==> config.mk <==
export PLATFORM = asap7
export DESIGN_NAME = gpio_in_conditioner
export DESIGN_NICKNAME = d
export VERILOG_FILES = /design/src/rtl/gpio_in_conditioner.sv
export SDC_FILE = /design/constraint.sdc
export NUM_CORES = 1
export LEC_CHECK = 0
export ABC_CLOCK_PERIOD_IN_PS = 390
export BUFFER_PORTS_ARGS = -buffer_cell BUFx2_ASAP7_75t_R
export CAP_MARGIN = 20
export CORE_ASPECT_RATIO = 1.25
export CORE_MARGIN = 0.5
export CORE_UTILIZATION = 58
export CORNER = WC
export DETAILED_ROUTE_END_ITERATION = 16
export HOLD_SLACK_MARGIN = 3.0
export PLACE_DENSITY = 0.81
export SETUP_SLACK_MARGIN = 40.0
export SLEW_MARGIN = 20
export SYNTH_ARGS = -nofsm -noshare
export SYNTH_HDL_FRONTEND = slang
export SYNTH_SLANG_ARGS = --single-unit
==> constraint.sdc <==
# times in ps, capacitances in fF
create_clock -name HCLK -period 390 [get_ports HCLK]
set_input_delay 0 -clock HCLK [delete_from_list [all_inputs] [get_ports HCLK]]
set_output_delay 0 -clock HCLK [all_outputs]
set_load 5 [all_outputs]
==> src/rtl/gpio_in_conditioner.sv <==
// Per-pin GPIO input conditioning: multi-stage synchronizer, then either a
// bypass path or a consecutive-sample debouncer, plus registered edge pulses.
// Everything runs on HCLK and every output comes straight from a flop.
module gpio_in_conditioner #(
  parameter int unsigned          PORTWIDTH       = 16,
  parameter int unsigned          SYNC_STAGES     = 2,
  parameter int unsigned          DEBOUNCE_CYCLES = 16,
  parameter logic [PORTWIDTH-1:0] RESET_VALUE     = '0
) (
  input  logic                 HCLK,
  input  logic                 HRESETn,
  input  logic [PORTWIDTH-1:0] PAD_IN,
  input  logic [PORTWIDTH-1:0] DB_EN,
  output logic [PORTWIDTH-1:0] PORTIN,
  output logic [PORTWIDTH-1:0] EDGE_RISE,
  output logic [PORTWIDTH-1:0] EDGE_FALL
);

  localparam int unsigned     CntW    = $clog2(DEBOUNCE_CYCLES + 1);
  // Count value at which the next mismatching sample is the accepting one.
  localparam logic [CntW-1:0] CntLast = CntW'(DEBOUNCE_CYCLES - 1);

  // sync_q[0] captures the pad; sync_q[SYNC_STAGES-1] is the synchronized level.
  logic [SYNC_STAGES-1:0][PORTWIDTH-1:0] sync_q;
  logic [PORTWIDTH-1:0]                  sync_out;
  logic [PORTWIDTH-1:0]                  stable_q, stable_d;
  logic [PORTWIDTH-1:0]                  rise_q, fall_q;
  logic [PORTWIDTH-1:0][CntW-1:0]        cnt_q, cnt_d;

  // Synchronizer chain: plain shift register with async reset only.
  always_ff @(posedge HCLK or negedge HRESETn) begin
    if (!HRESETn) begin
      sync_q <= {SYNC_STAGES{RESET_VALUE}};
    end else begin
      sync_q <= {sync_q[SYNC_STAGES-2:0], PAD_IN};
    end
  end

  assign sync_out = sync_q[SYNC_STAGES-1];

  // Next conditioned level and debounce count per pin; count defaults to clear.
  always_comb begin
    stable_d = stable_q;
    cnt_d    = '0;
    for (int unsigned i = 0; i < PORTWIDTH; i++) begin
      if (!DB_EN[i]) begin
        stable_d[i] = sync_out[i];
      end else if (sync_out[i] != stable_q[i]) begin
        if (cnt_q[i] == CntLast) begin
          stable_d[i] = sync_out[i];
        end else begin
          cnt_d[i] = cnt_q[i] + CntW'(1);
        end
      end
    end
  end

  // Conditioned level, counters and edge pulses; pulses line up with the level change.
  always_ff @(posedge HCLK or negedge HRESETn) begin
    if (!HRESETn) begin
      stable_q <= RESET_VALUE;
      cnt_q    <= '0;
      rise_q   <= '0;
      fall_q   <= '0;
    end else begin
      stable_q <= stable_d;
      cnt_q    <= cnt_d;
      rise_q   <= stable_d & ~stable_q;
      fall_q   <= ~stable_d & stable_q;
    end
  end

  assign PORTIN    = stable_q;
  assign EDGE_RISE = rise_q;
  assign EDGE_FALL = fall_q;

endmodule

Yosys cells after proc, flatten, opt, wreduce, memory -nomap -nowiden

Index checks and enable logic that the tools add are counted.

Memory bits (read-only): 0
Bits in writable memories: 0
Bits in latches: 0
Input bits: 34
Memories kept: 0
Register bits: 160
Logic and storage cells: 169

Reduce and logical (&&, ||, !) cells: 0
Multiplexer cells: 96
Bitwise logic cells: 4
Shifts and indexed selects: 0
Add/sub/neg operators: 16
$mul: 0
Equality and inequality tests: 32
$lt $le $gt $ge: 0
Div/mod/pow operators: 0

Operator list:

| cell                  | count |
|---|---|
| $mux W5               | 48 |
| $add A5 B1 Y5 const B | 16 |
| $eq A5 B4 Y1 const B  | 16 |
| $mux W1               | 48 |
| $and A16 B16 Y16      | 2 |
| $not A16 Y16          | 2 |
| $ne A1 B1 Y1          | 16 |

Logic depth before layout (Yosys ltp)

Gate-level depths: netlist of run 1.

Word-level depth: 6
Mapped depth: 3
Depth with buffers taken out: 3

Worst setup path after synthesis of run 1

Ideal clock, no wire load.

Path type: flip-flop to flip-flop
Start point: register cnt_q[0] (netlist name)
End point: register stable_q[0], in the netlist PORTIN[0]
Required time: 352.1 ps
Path slack: 92.3 ps
Cell stages (with the launch flop): 4
Library setup time: 37.9 ps
Clock period less this slack: 297.7 ps
Data arrival time: 259.9 ps
Cells stage by stage: DFFASRHQNx1 OR4x1 OA211x2 AOI21x1

Word-level cells in the longest chain between the ends: 4

Ends and longest elaborated chain:

| item                     | RTL line | source |
|---|---|---|
| start: declaration       | 28       | `logic [PORTWIDTH-1:0][CntW-1:0] cnt_q, cnt_d;` |
| start signal: assignment | 67       | `cnt_q <= cnt_d;` |
| $eq A5 B4 Y1             | 49       | `if (cnt_q[i] == CntLast) begin` |
| $mux W1                  | 49       |  |
| $mux W1                  | 48       | `end else if (sync_out[i] != stable_q[i]) begin` |
| $mux W1                  | 46       | `if (!DB_EN[i]) begin` |
| end signal: assignment   | 66       | `stable_q <= stable_d;` |
| end: declaration         | 26       | `logic [PORTWIDTH-1:0] stable_q, stable_d;` |

No other way between the ends.

Worst setup path after layout of run 1

Start point: register cnt_q[10] (netlist name)
End point: register stable_q[2], in the netlist PORTIN[2]

Same word-level chain as after synthesis.

==> summary.txt, run 1 <==
GRT
  • Global-route wire length before repair: 2790 µm
  • GRT Overall Usage: 0.116
  • Number of global-route vias before repair: 6382
  • M4 Track Usage GR: 0.0328
  • Top Usage Layer GRT: M3
  • GR Util M3: 0.269
  • Largest net degree at the start of global routing: 75
  • GR Overflow Total: 0
  • M2 usage: 0.234

Floorplanning
  • Core area: 158 µm²
  • Die area: 188 µm²
  • Starting Density: 0.591
  • FP Rows: 52
  • Ports: 82
  • Die height: 15.2 µm
  • Die width: 12.4 µm

Timing
  • Slew @ Worst Pin: 189 ps
  • Min cycle time layout: 324 ps
  • Total Negative Setup Slacks: 0 ps
  • Max-slew violation count: 0
  • Final hold vios: 0
  • Crit share post-route: 0.830
  • Max-slew headroom: 0.408
  • Fmax: 3.09 GHz
  • RSZ-0062 raised after global routing: false
  • Final Setup Violations: 0
  • Clk_skew: 9.72 ps
  • Hold slack: 7.95 ps

Logic synthesis
  • Sequential-to-total area share from yosys stat: 0.648
  • Cell variety after synth: 13
  • Syn Area/Cell: 0.177 µm²
  • Gate Count Post-Synth: 529
  • Synthesis Warnings: 1
  • Synth Register Bits: 160
  • Syn Std Cell Area: 93.6 µm²

Setup path
  • Worst path cell trace: OR4x1 -> OA211x2 -> AOI21x1
  • Setup crit end kind: register
  • Arrival time at the worst endpoint: 412 ps
  • Critical Path Source Type: register
  • Crit-path max FO: 5
  • CP bufs+invs: 0
  • Critical path class: register to register
  • Critical path required time: 479 ps
  • CP max stage cell: DFFASRHQNx1
  • CP top delay family: flip-flops
  • CP max stage delay: 122 ps

Outcome
  • Status: finished clean

Cells and area
  • Final cell count without fillers: 1076
  • Fillers: 650
  • Layout area overhead: 36.4%
  • Register area: 60.7 µm²
  • Nets: 995
  • Share of cells above drive strength 1: 0.391
  • Multi-input logic area: 28.7 µm²
  • Diode count: 0

Routing
  • M4 WL: 141 µm
  • Wirelength per Cell: 1.57 µm
  • DR iter-0 viols: 109
  • WL M3: 996 µm
  • WL final: 1690 µm
  • Drt first pass iters: 3
  • DR vias/cell: 6.06
  • Final ANT Viol Nets: 0
  • DRC viols: 0
  • Wl on M2: 515 µm
  • Via count: 6516

Clocking
  • Postcts setup bufs: 0
  • CTS Sinks: 160
  • CTS tree: built
  • H-tree levels: 4
  • Worst-path clk slew: 22 ps
  • CTS max path bufs: 2
  • Clock Latency Late Sink: 124 ps
  • Num CTS Buffers: 17
  • Root Buffer: BUFx4

Place
  • Port Buffer Count: 81
  • Hpwl dp: 1020 µm
  • GPL Wtd Cong: 0.565
  • Placed cells: 877

Power and ir drop
  • Leakage Power: 1170 nW
  • P per Cell Area: 5920 nW/µm²
  • Peak VDD IR: 3.68 mV

Hold path
  • HP Class: input port to register

Flow run
  • Max-cap violations: 0
sequential cells by signal, summed over array words and instances (netlist names):
signal / cells
cnt_q: 80
EDGE_FALL: 16
sync_q: 16
EDGE_RISE: 16
PORTIN: 16
sync_out: 16
cells in the final DEF, fill, tap and decap left out, drive strengths merged:
cell type	netlist	layout
BUF	0	282
DFFASRHQN	160	160
TIEHI	1	160
AND3	112	112
INV	96	98
XOR2	32	32
OAI21	32	32
AND2	16	16
OR4	16	16
OR3	16	16
NAND2	16	16
OA211	16	16
AOI21	16	16
metrics by stage:
stage / util / cell area [µm²] / setup slack (ps) / power (mW)
2_1_floorplan: - / 101 / 92.3 / 0.365
3_3_place_gp: 0.694 / 110 / 83.7 / 0.392
3_5_place_dp: 0.694 / 110 / 76.9 / 0.395
4_1_cts: 0.804 / 127 / 70.8 / 0.756
5_1_grt: 0.806 / 128 / 55.3 / 0.777
6_report: 0.806 / 128 / 66.4 / 0.756
repair_timing:
action	4_1_cts	5_1_grt
hold buffers	166	3
hold endpoints to repair	304	3
setup endpoints to repair	0	0
per-layer routing:
layer / share of wire / vias up
M3: 0.59 / 368
M7: 0 / -
M4: 0.083 / 55
M1: - / 2443
M2: 0.30 / 3650
M6: 0 / 0
M5: 0.021 / 0
worst min-delay path: cells and delay by family:
kind,cells,cell delay (ps)
buf+inv,6,154
cells by family after synthesis:
| logic type | Yosys count | synth area share |
|---|---|---|
| buffers and inverters | 96 | 0.0449 |
| AOI/OAI and AO/OA | 64 | 0.0798 |
| xor gates and xnor gates | 32 | 0.0548 |
| other | 1 | 0.000467 |
| and+or+nand+nor | 176 | 0.172 |
| DFF | 160 | 0.648 |
Yosys cell counts:
library cell | count | area, µm²
INVx1 | 96 | 4.20
NAND2x1 | 16 | 1.40
AND3x2 | 32 | 3.27
OA211x2 | 16 | 1.87
AND3x1 | 80 | 7.00
AOI21x1 | 16 | 1.87
OR3x1 | 16 | 1.40
XOR2x2 | 32 | 5.13
OAI21x1 | 32 | 3.73
OR4x1 | 16 | 1.63
TIEHIx1 | 1 | 0.0437
AND2x2 | 16 | 1.40
DFFASRHQNx1 | 160 | 60.7
path summary, 6_finish.rpt:
| check | depth (start not counted) | slack, ps | end | start |
|---|---|---|---|---|
| worst max-delay path | 3 | 66 | PORTIN[2]$_DFF_PN0_ | cnt_q[10]$_DFF_PN0_ |
| worst min-delay path | 6 | 8 | sync_q[5]$_DFF_PN0_ | PAD_IN[5] |
| worst max register to register | 3 | 66 | PORTIN[2]$_DFF_PN0_ | cnt_q[10]$_DFF_PN0_ |
| worst min register to register | 1 | 61 | sync_out[6]$_DFF_PN0_ | sync_q[6]$_DFF_PN0_ |
| max in group asynchronous | 6 | 267 | sync_q[9]$_DFF_PN0_ | HRESETn |
| min in group asynchronous | 6 | 24 | cnt_q[17]$_DFF_PN0_ | HRESETn |
layout make-up:
class / count / area share
Multi-Input combinational cell: 272 / 0.225
Timing Repair Buffer: 254 / 0.148
Tap cell: 104 / 0.0237
Tie cell: 160 / 0.0548
Clock inverter: 2 / 0.00126
Clock buffer: 28 / 0.0400
Inverter: 96 / 0.0329
Sequential cell: 160 / 0.475
power breakdown:
part / switching (mW) / leakage (nW) / internal (mW) / total (mW)
clock: 0.131 / 105 / 0.209 / 0.340
sequential: 0.0190 / 335 / 0.274 / 0.293
combinational: 0.0625 / 730 / 0.0599 / 0.123
(Power assumes the default switching activity.)
==> run 2, diff against run 1 <==
--- a/config.mk
+++ b/config.mk
@@ -5,7 +5,7 @@
 export SDC_FILE = /design/constraint.sdc
 export NUM_CORES = 1
 export LEC_CHECK = 0
-export ABC_CLOCK_PERIOD_IN_PS = 390
+export ABC_CLOCK_PERIOD_IN_PS = 330
 export BUFFER_PORTS_ARGS = -buffer_cell BUFx2_ASAP7_75t_R
 export CAP_MARGIN = 20
 export CORE_ASPECT_RATIO = 1.25
==> constraint.sdc (replaced) <==
# times in ps, capacitances in fF
create_clock -name HCLK -period 330 [get_ports HCLK]
set_input_delay 0 -clock HCLK [delete_from_list [all_inputs] [get_ports HCLK]]
set_output_delay 0 -clock HCLK [all_outputs]
set_load 5 [all_outputs]
==> summary.txt, run 2 (synthesized netlist as in run 1, its figures left out) <==
Timing
  • Max-slew headroom: 0.457
  • Fmax: 3.26 GHz
  • RSZ-0062 raised after global routing: true
  • Crit share post-route: 0.931
  • Clk_skew: 9.76 ps
  • Final hold vios: 0
  • Slew @ Worst Pin: 174 ps
  • Total Negative Setup Slacks: 0 ps
  • Final Setup Violations: 0
  • Max-slew violation count: 0
  • Min cycle time layout: 307 ps

Hold path
  • HP Class: input port to register
  • Cells on Worst Hold Path: 6
  • Hold Path Sink: sync_q[13]$_DFF_PN0_
  • Hold path startpoint: PAD_IN[13]

Floorplanning
  • Die area: 188 µm²
  • Core area: 158 µm²
  • Die height: 15.2 µm
  • FP Rows: 52
  • Ports: 82
  • Starting Density: 0.591
  • Die width: 12.4 µm

Setup path
  • Reg2Reg Setup Slack: 24 ps
  • Setup crit end kind: output pin
  • Arrival time at the worst endpoint: 307 ps
  • Crit-path max FO: 4
  • Critical path required time: 330 ps
  • R2R Path End: cnt_q[27]$_DFF_PN0_
  • Worst-case reg-to-reg path depth: 4
  • Critical path class: register to output pin
  • Worst R2R Start: PORTIN[5]$_DFF_PN0_
  • Crit path from: PORTIN[0]$_DFF_PN0_
  • Critical Path Source Type: register

GRT
  • M4 Track Usage GR: 0.0316
  • Top Usage Layer GRT: M3
  • GR Util M3: 0.317
  • GRT Overall Usage: 0.130
  • Global-route wire length before repair: 3150 µm
  • Number of global-route vias before repair: 6878
  • M2 usage: 0.252
  • Largest net degree at the start of global routing: 66
  • GR Overflow Total: 0

Place
  • Port Buffer Count: 81
  • Hpwl dp: 1080 µm
  • GPL Wtd Cong: 0.558
  • Placed cells: 913

Power and ir drop
  • Leakage Power: 1370 nW
  • Sequential Power Share: 0.362
  • Net Sw Frac: 0.316
  • P_int: 634 µW
  • Power share of the combinational group: 0.210
  • Power share of the clock group: 0.428
  • Peak VDD IR: 6.65 mV
  • P per Cell Area: 6650 nW/µm²
  • Net switching power: 293 µW

Routing
  • Final ANT Viol Nets: 0
  • Drt first pass iters: 4
  • DR iter-0 viols: 159
  • DR vias/cell: 6.17
  • DRC viols: 0
  • WL final: 2200 µm
  • Wirelength per Cell: 1.81 µm
  • Via count: 7484

Clocking
  • CTS max path bufs: 2
  • Root Buffer: BUFx4
  • H-tree levels: 4
  • Num CTS Buffers: 17
  • Worst-path clk slew: 26 ps
  • Clock Latency Late Sink: 126 ps
  • CTS tree: built
  • CTS Sinks: 160

Flow run
  • Max-cap violations: 0

Cells and area
  • Final cell count without fillers: 1212
  • Largest reg by FF count: cnt_q
  • Most frequent cells in the layout: BUFx2, DFFASRHQNx1, TIEHIx1
  • Diode count: 0
  • Number of flip-flops in the largest register: 80
  • Most common cell after layout, fill and taps aside: BUFx2
  • Nets: 1129
  • Share of cells above drive strength 1: 0.466
  • Layout Utilization: 0.881
  • Layout area overhead: 49.2%

Outcome
  • Status: finished clean
-- run 2: changes by cell type in the layout (fill, tap and decap cells not counted), sizes merged --
cell / delta
BUF: +126
CKINVDC: +3
INV: +7
-- run 2: cell type report --
cell class                      count  area [µm²]
Sequential cell                   160        60.7
Multi-Input combinational cell    272        29.6
Timing Repair Buffer              388        29.4
Fill cell                         490        18.8
Tie cell                          160        7.00
Inverter                           96        4.20
Clock buffer                       20        3.98
Tap cell                          104        3.03
Clock inverter                     12        1.78
-- run 2: worst max-delay path by stage --
stage | depth (start not counted) | slack (ps) | end
after floorplan | 3 | 36 | EDGE_FALL[1]$_DFF_PN0_
after global placement | 3 | 37 | EDGE_FALL[2]$_DFF_PN0_
after global routing | 2 | 12 | PORTIN[0]
after detailed placement | 3 | 28 | EDGE_RISE[8]$_DFF_PN0_
final | 2 | 23 | PORTIN[0]
after CTS | 2 | 24 | PORTIN[0]
-- run 2: critical path: stages (launching register included) --
cell and delay, ps:
DFFASRHQNx1 110, INVx1 31, BUFx3 42
-- run 2: power groups by stage --
stage	Combinational [mW]	Clock, mW	Sequential (mW)
final	0.195	0.397	0.336
after global routing	0.202	0.411	0.337
after CTS	0.174	0.393	0.335
after detailed placement	0.131	0	0.344
after global placement	0.128	0	0.344
after floorplan	0.0828	0	0.349
-- run 2: repair_timing --
item,in CTS,in global routing
pin swaps,12,25
setup buffers,59,49
hold buffers,157,2
setup endpoints to repair,72,121
hold endpoints to repair,304,2
-- run 2: metrics by stage --
stage	hold slack (ps)	setup slack [ps]	instance area, µm²	power (mW)
floorplan	-28.2	35.9	101	0.432
global placement	6.70	37.3	113	0.472
detailed placement	6.88	28.4	113	0.475
CTS	3.07	24.5	135	0.903
global route	2.34	11.5	140	0.951
finish	6.73	22.9	140	0.929
-- run 2: routing by layer --
layer  part of all wire  routed length (µm)  vias to the layer above
M1                    -                   -                     2713
M2                 0.27                 600                     4109
M3                 0.61                1330                      587
M4                0.092                 202                       75
M5                0.027                  60                        0
M6                    0                   0                        0
M7                    0                   0                        -
==> run 3, diff against run 2 <==
--- a/config.mk
+++ b/config.mk
@@ -5,15 +5,16 @@
 export SDC_FILE = /design/constraint.sdc
 export NUM_CORES = 1
 export LEC_CHECK = 0
+export ABC_AREA = 1
 export ABC_CLOCK_PERIOD_IN_PS = 330
 export BUFFER_PORTS_ARGS = -buffer_cell BUFx2_ASAP7_75t_R
 export CAP_MARGIN = 20
 export CORE_ASPECT_RATIO = 1.25
 export CORE_MARGIN = 0.5
-export CORE_UTILIZATION = 58
+export CORE_UTILIZATION = 59
 export CORNER = WC
 export DETAILED_ROUTE_END_ITERATION = 16
-export HOLD_SLACK_MARGIN = 3.0
+export HOLD_SLACK_MARGIN = 12.0
 export PLACE_DENSITY = 0.81
 export SETUP_SLACK_MARGIN = 40.0
 export SLEW_MARGIN = 20
==> summary.txt, run 3 <==
Timing
  • Slew @ Worst Pin: 130 ps
  • Min cycle time layout: 306 ps
  • Clk_skew: 8.71 ps
  • RSZ-0062 raised after global routing: true
  • Post-route worst setup slack: 24.2 ps
  • Total Negative Setup Slacks: 0 ps
  • Fmax: 3.27 GHz
  • Crit share post-route: 0.927
  • Max-slew headroom: 0.593
  • Final Setup Violations: 0
  • Final hold vios: 0
  • Hold slack: 17.1 ps
  • Max-slew violation count: 0

Floorplanning
  • Die height: 16.1 µm
  • Die width: 13.1 µm
  • Starting Density: 0.604
  • Core area: 178 µm²
  • Die area: 210 µm²
  • Ports: 82
  • FP Rows: 55

Cells and area
  • Most frequent cells in the layout: BUFx2, DFFASRHQNx1, TIEHIx1
  • Multi-input logic area: 40.2 µm²
  • Share of cells above drive strength 1: 0.504
  • Layout Utilization: 0.868
  • Final cell count without fillers: 1340
  • Most common cell after layout, fill and taps aside: BUFx2
  • Diode count: 0
  • Number of flip-flops in the largest register: 80
  • Register area: 60.7 µm²
  • Post-route cell area: 155 µm²
  • Nets: 1251
  • Fillers: 571
  • Layout area overhead: 43.7%
  • Largest reg by FF count: cnt_q

GRT
  • GRT Overall Usage: 0.125
  • Largest net degree at the start of global routing: 53
  • Global-route wire length before repair: 3340 µm
  • GR Overflow Total: 0
  • Number of global-route vias before repair: 7307

Clocking
  • Root Buffer: BUFx4
  • CTS max path bufs: 2
  • Num CTS Buffers: 17
  • H-tree levels: 4
  • Worst-path clk slew: 26 ps
  • CTS Sinks: 160
  • CTS tree: built
  • Clock Latency Late Sink: 126 ps

Power and ir drop
  • Sequential Power Share: 0.362
  • P per Cell Area: 5930 nW/µm²
  • Power share of the combinational group: 0.209
  • Power Total: 916 µW
  • Net Sw Frac: 0.333
  • Net switching power: 305 µW
  • Peak VDD IR: 2.73 mV
  • Power share of the clock group: 0.429
  • Leakage Power: 1540 nW
  • P_int: 610 µW

Routing
  • DR vias/cell: 5.68
  • Final ANT Viol Nets: 0
  • DR iter-0 viols: 159
  • Wirelength per Cell: 1.60 µm
  • WL final: 2140 µm
  • Via count: 7613
  • Drt first pass iters: 4
  • DRC viols: 0

Logic synthesis
  • Cell variety after synth: 17
  • Cell accounting for the most synthesized area: DFFASRHQNx1
  • Syn Std Cell Area: 108 µm²
  • Compound-cell area share of the yosys netlist: 0.0586
  • Sequential-to-total area share from yosys stat: 0.564
  • Adder-cell share of the synthesized area: 0
  • Largest family of logic cells by synthesized area: simple AND/OR/NAND/NOR gates
  • Simple-gate share of the synthesized area: 0.310
  • Syn Area/Cell: 0.166 µm²
  • Ranking of synthesized cells by area: DFFASRHQNx1, NAND2x2, NAND2x1, AND3x2, INVx1
  • Synth top cells by count: DFFASRHQNx1, INVx1, NAND2x1
  • XOR/XNOR share of the synthesized area: 0.00447
  • Top-area cell type share of the netlist area: 0.564
  • Synth async-reset ratio: 1.00
  • Top_reg_cell synth: DFFASRHQNx1
  • Most instantiated library cell after synthesis: DFFASRHQNx1
  • Gate Count Post-Synth: 648
  • Synthesis Warnings: 1
  • Synth Register Bits: 160

Outcome
  • Status: finished clean

Setup path
  • CP max stage cell: DFFASRHQNx1
  • Setup crit end kind: register
  • CP bufs+invs: 2
  • CP max stage delay: 116 ps
  • Crit-path max FO: 5
  • Worst path cell trace: INVx4 -> BUFx6f -> NAND2x2 -> AOI21x1 -> AND3x2
  • Critical path class: register to register
  • CP top delay family: flip-flops
  • Arrival time at the worst endpoint: 399 ps
  • Critical path required time: 423 ps
  • Critical Path Source Type: register

Flow run
  • Max-cap violations: 0

Place
  • Port Buffer Count: 81
  • Placed cells: 1003
  • Hpwl dp: 1070 µm
  • Cell Area, Placed: 124 µm²
  • GPL Wtd Cong: 0.531
  • Setup slack after placement: 41.0 ps

Hold path
  • HP Class: input port to register
run 3: cell count changes after synthesis, sizes merged, moves of 6 or more:
cell | before | now
AND3 | 112 | 61
AOI21 | 16 | 32
INV | 96 | 138
NAND2 | 16 | 126
NAND3 | 0 | 26
NOR2 | 0 | 54
OA211 | 16 | 0
OAI21 | 32 | 22
OR2 | 0 | 6
OR3 | 16 | 0
OR4 | 16 | 0
XOR2 | 32 | 0
run 3: area by class of cell:
class / instances / area share
Clock buffer: 20 / 0.0249
Multi-Input combinational cell: 349 / 0.260
Inverter: 138 / 0.0444
Tap cell: 110 / 0.0208
Timing Repair Buffer: 391 / 0.202
Clock inverter: 12 / 0.0106
Sequential cell: 160 / 0.392
Tie cell: 160 / 0.0453
run 3: logic make-up (layout without fill, tap and decap cells):
logic type	count (synthesis)	in the layout
AOI/OAI and AO/OA	54	54
xor gates and xnor gates	3	3
buffers and inverters	138	561
DFF	160	160
other	1	160
and+or+nand+nor	292	292
run 3: worst paths after layout:
check	depth (start not counted)	endpoint	start	slack, ps
worst max-delay path	5	cnt_q[28]$_DFF_PN0_	PORTIN[5]$_DFF_PN0_	24
worst min-delay path	7	EDGE_FALL[14]$_DFF_PN0_	DB_EN[14]	17
worst max register to register	5	cnt_q[28]$_DFF_PN0_	PORTIN[5]$_DFF_PN0_	24
worst min register to register	1	sync_out[9]$_DFF_PN0_	sync_q[9]$_DFF_PN0_	61
max in group asynchronous	9	sync_q[2]$_DFF_PN0_	HRESETn	175
min in group asynchronous	8	EDGE_RISE[12]$_DFF_PN0_	HRESETn	36
run 3: power groups by stage:
stage | Clock, mW | Combinational (mW) | Sequential, mW
2_1_floorplan | 0 | 0.0870 | 0.338
3_3_place_gp | 0 | 0.119 | 0.339
3_5_place_dp | 0 | 0.120 | 0.339
4_1_cts | 0.391 | 0.175 | 0.332
5_1_grt | 0.407 | 0.199 | 0.333
6_report | 0.393 | 0.191 | 0.332
run 3: tightest hold or removal path: stages:
cell and delay, ps:
BUFx2 19, BUFx2 23, BUFx2 23, BUFx2 23
BUFx2 33, AOI21x1 17, BUFx2 27
run 3: what timing repair did:
item,4_1_cts,5_1_grt
hold buffers,192,0
pin swaps,22,64
endpoints found under the hold margin,304,0
setup buffers,56,57
setup endpoints to repair,46,107
run 3: routing by layer:
layer,wire length (µm),vias to the layer above,share of wire,GRT usage
M7,0,-,0,0
M6,0,0,0,0
M2,641,4160,0.30,0.252
M5,65,0,0.030,0.0325
M4,169,76,0.079,0.0345
M3,1270,442,0.59,0.289
M1,-,2935,-,-
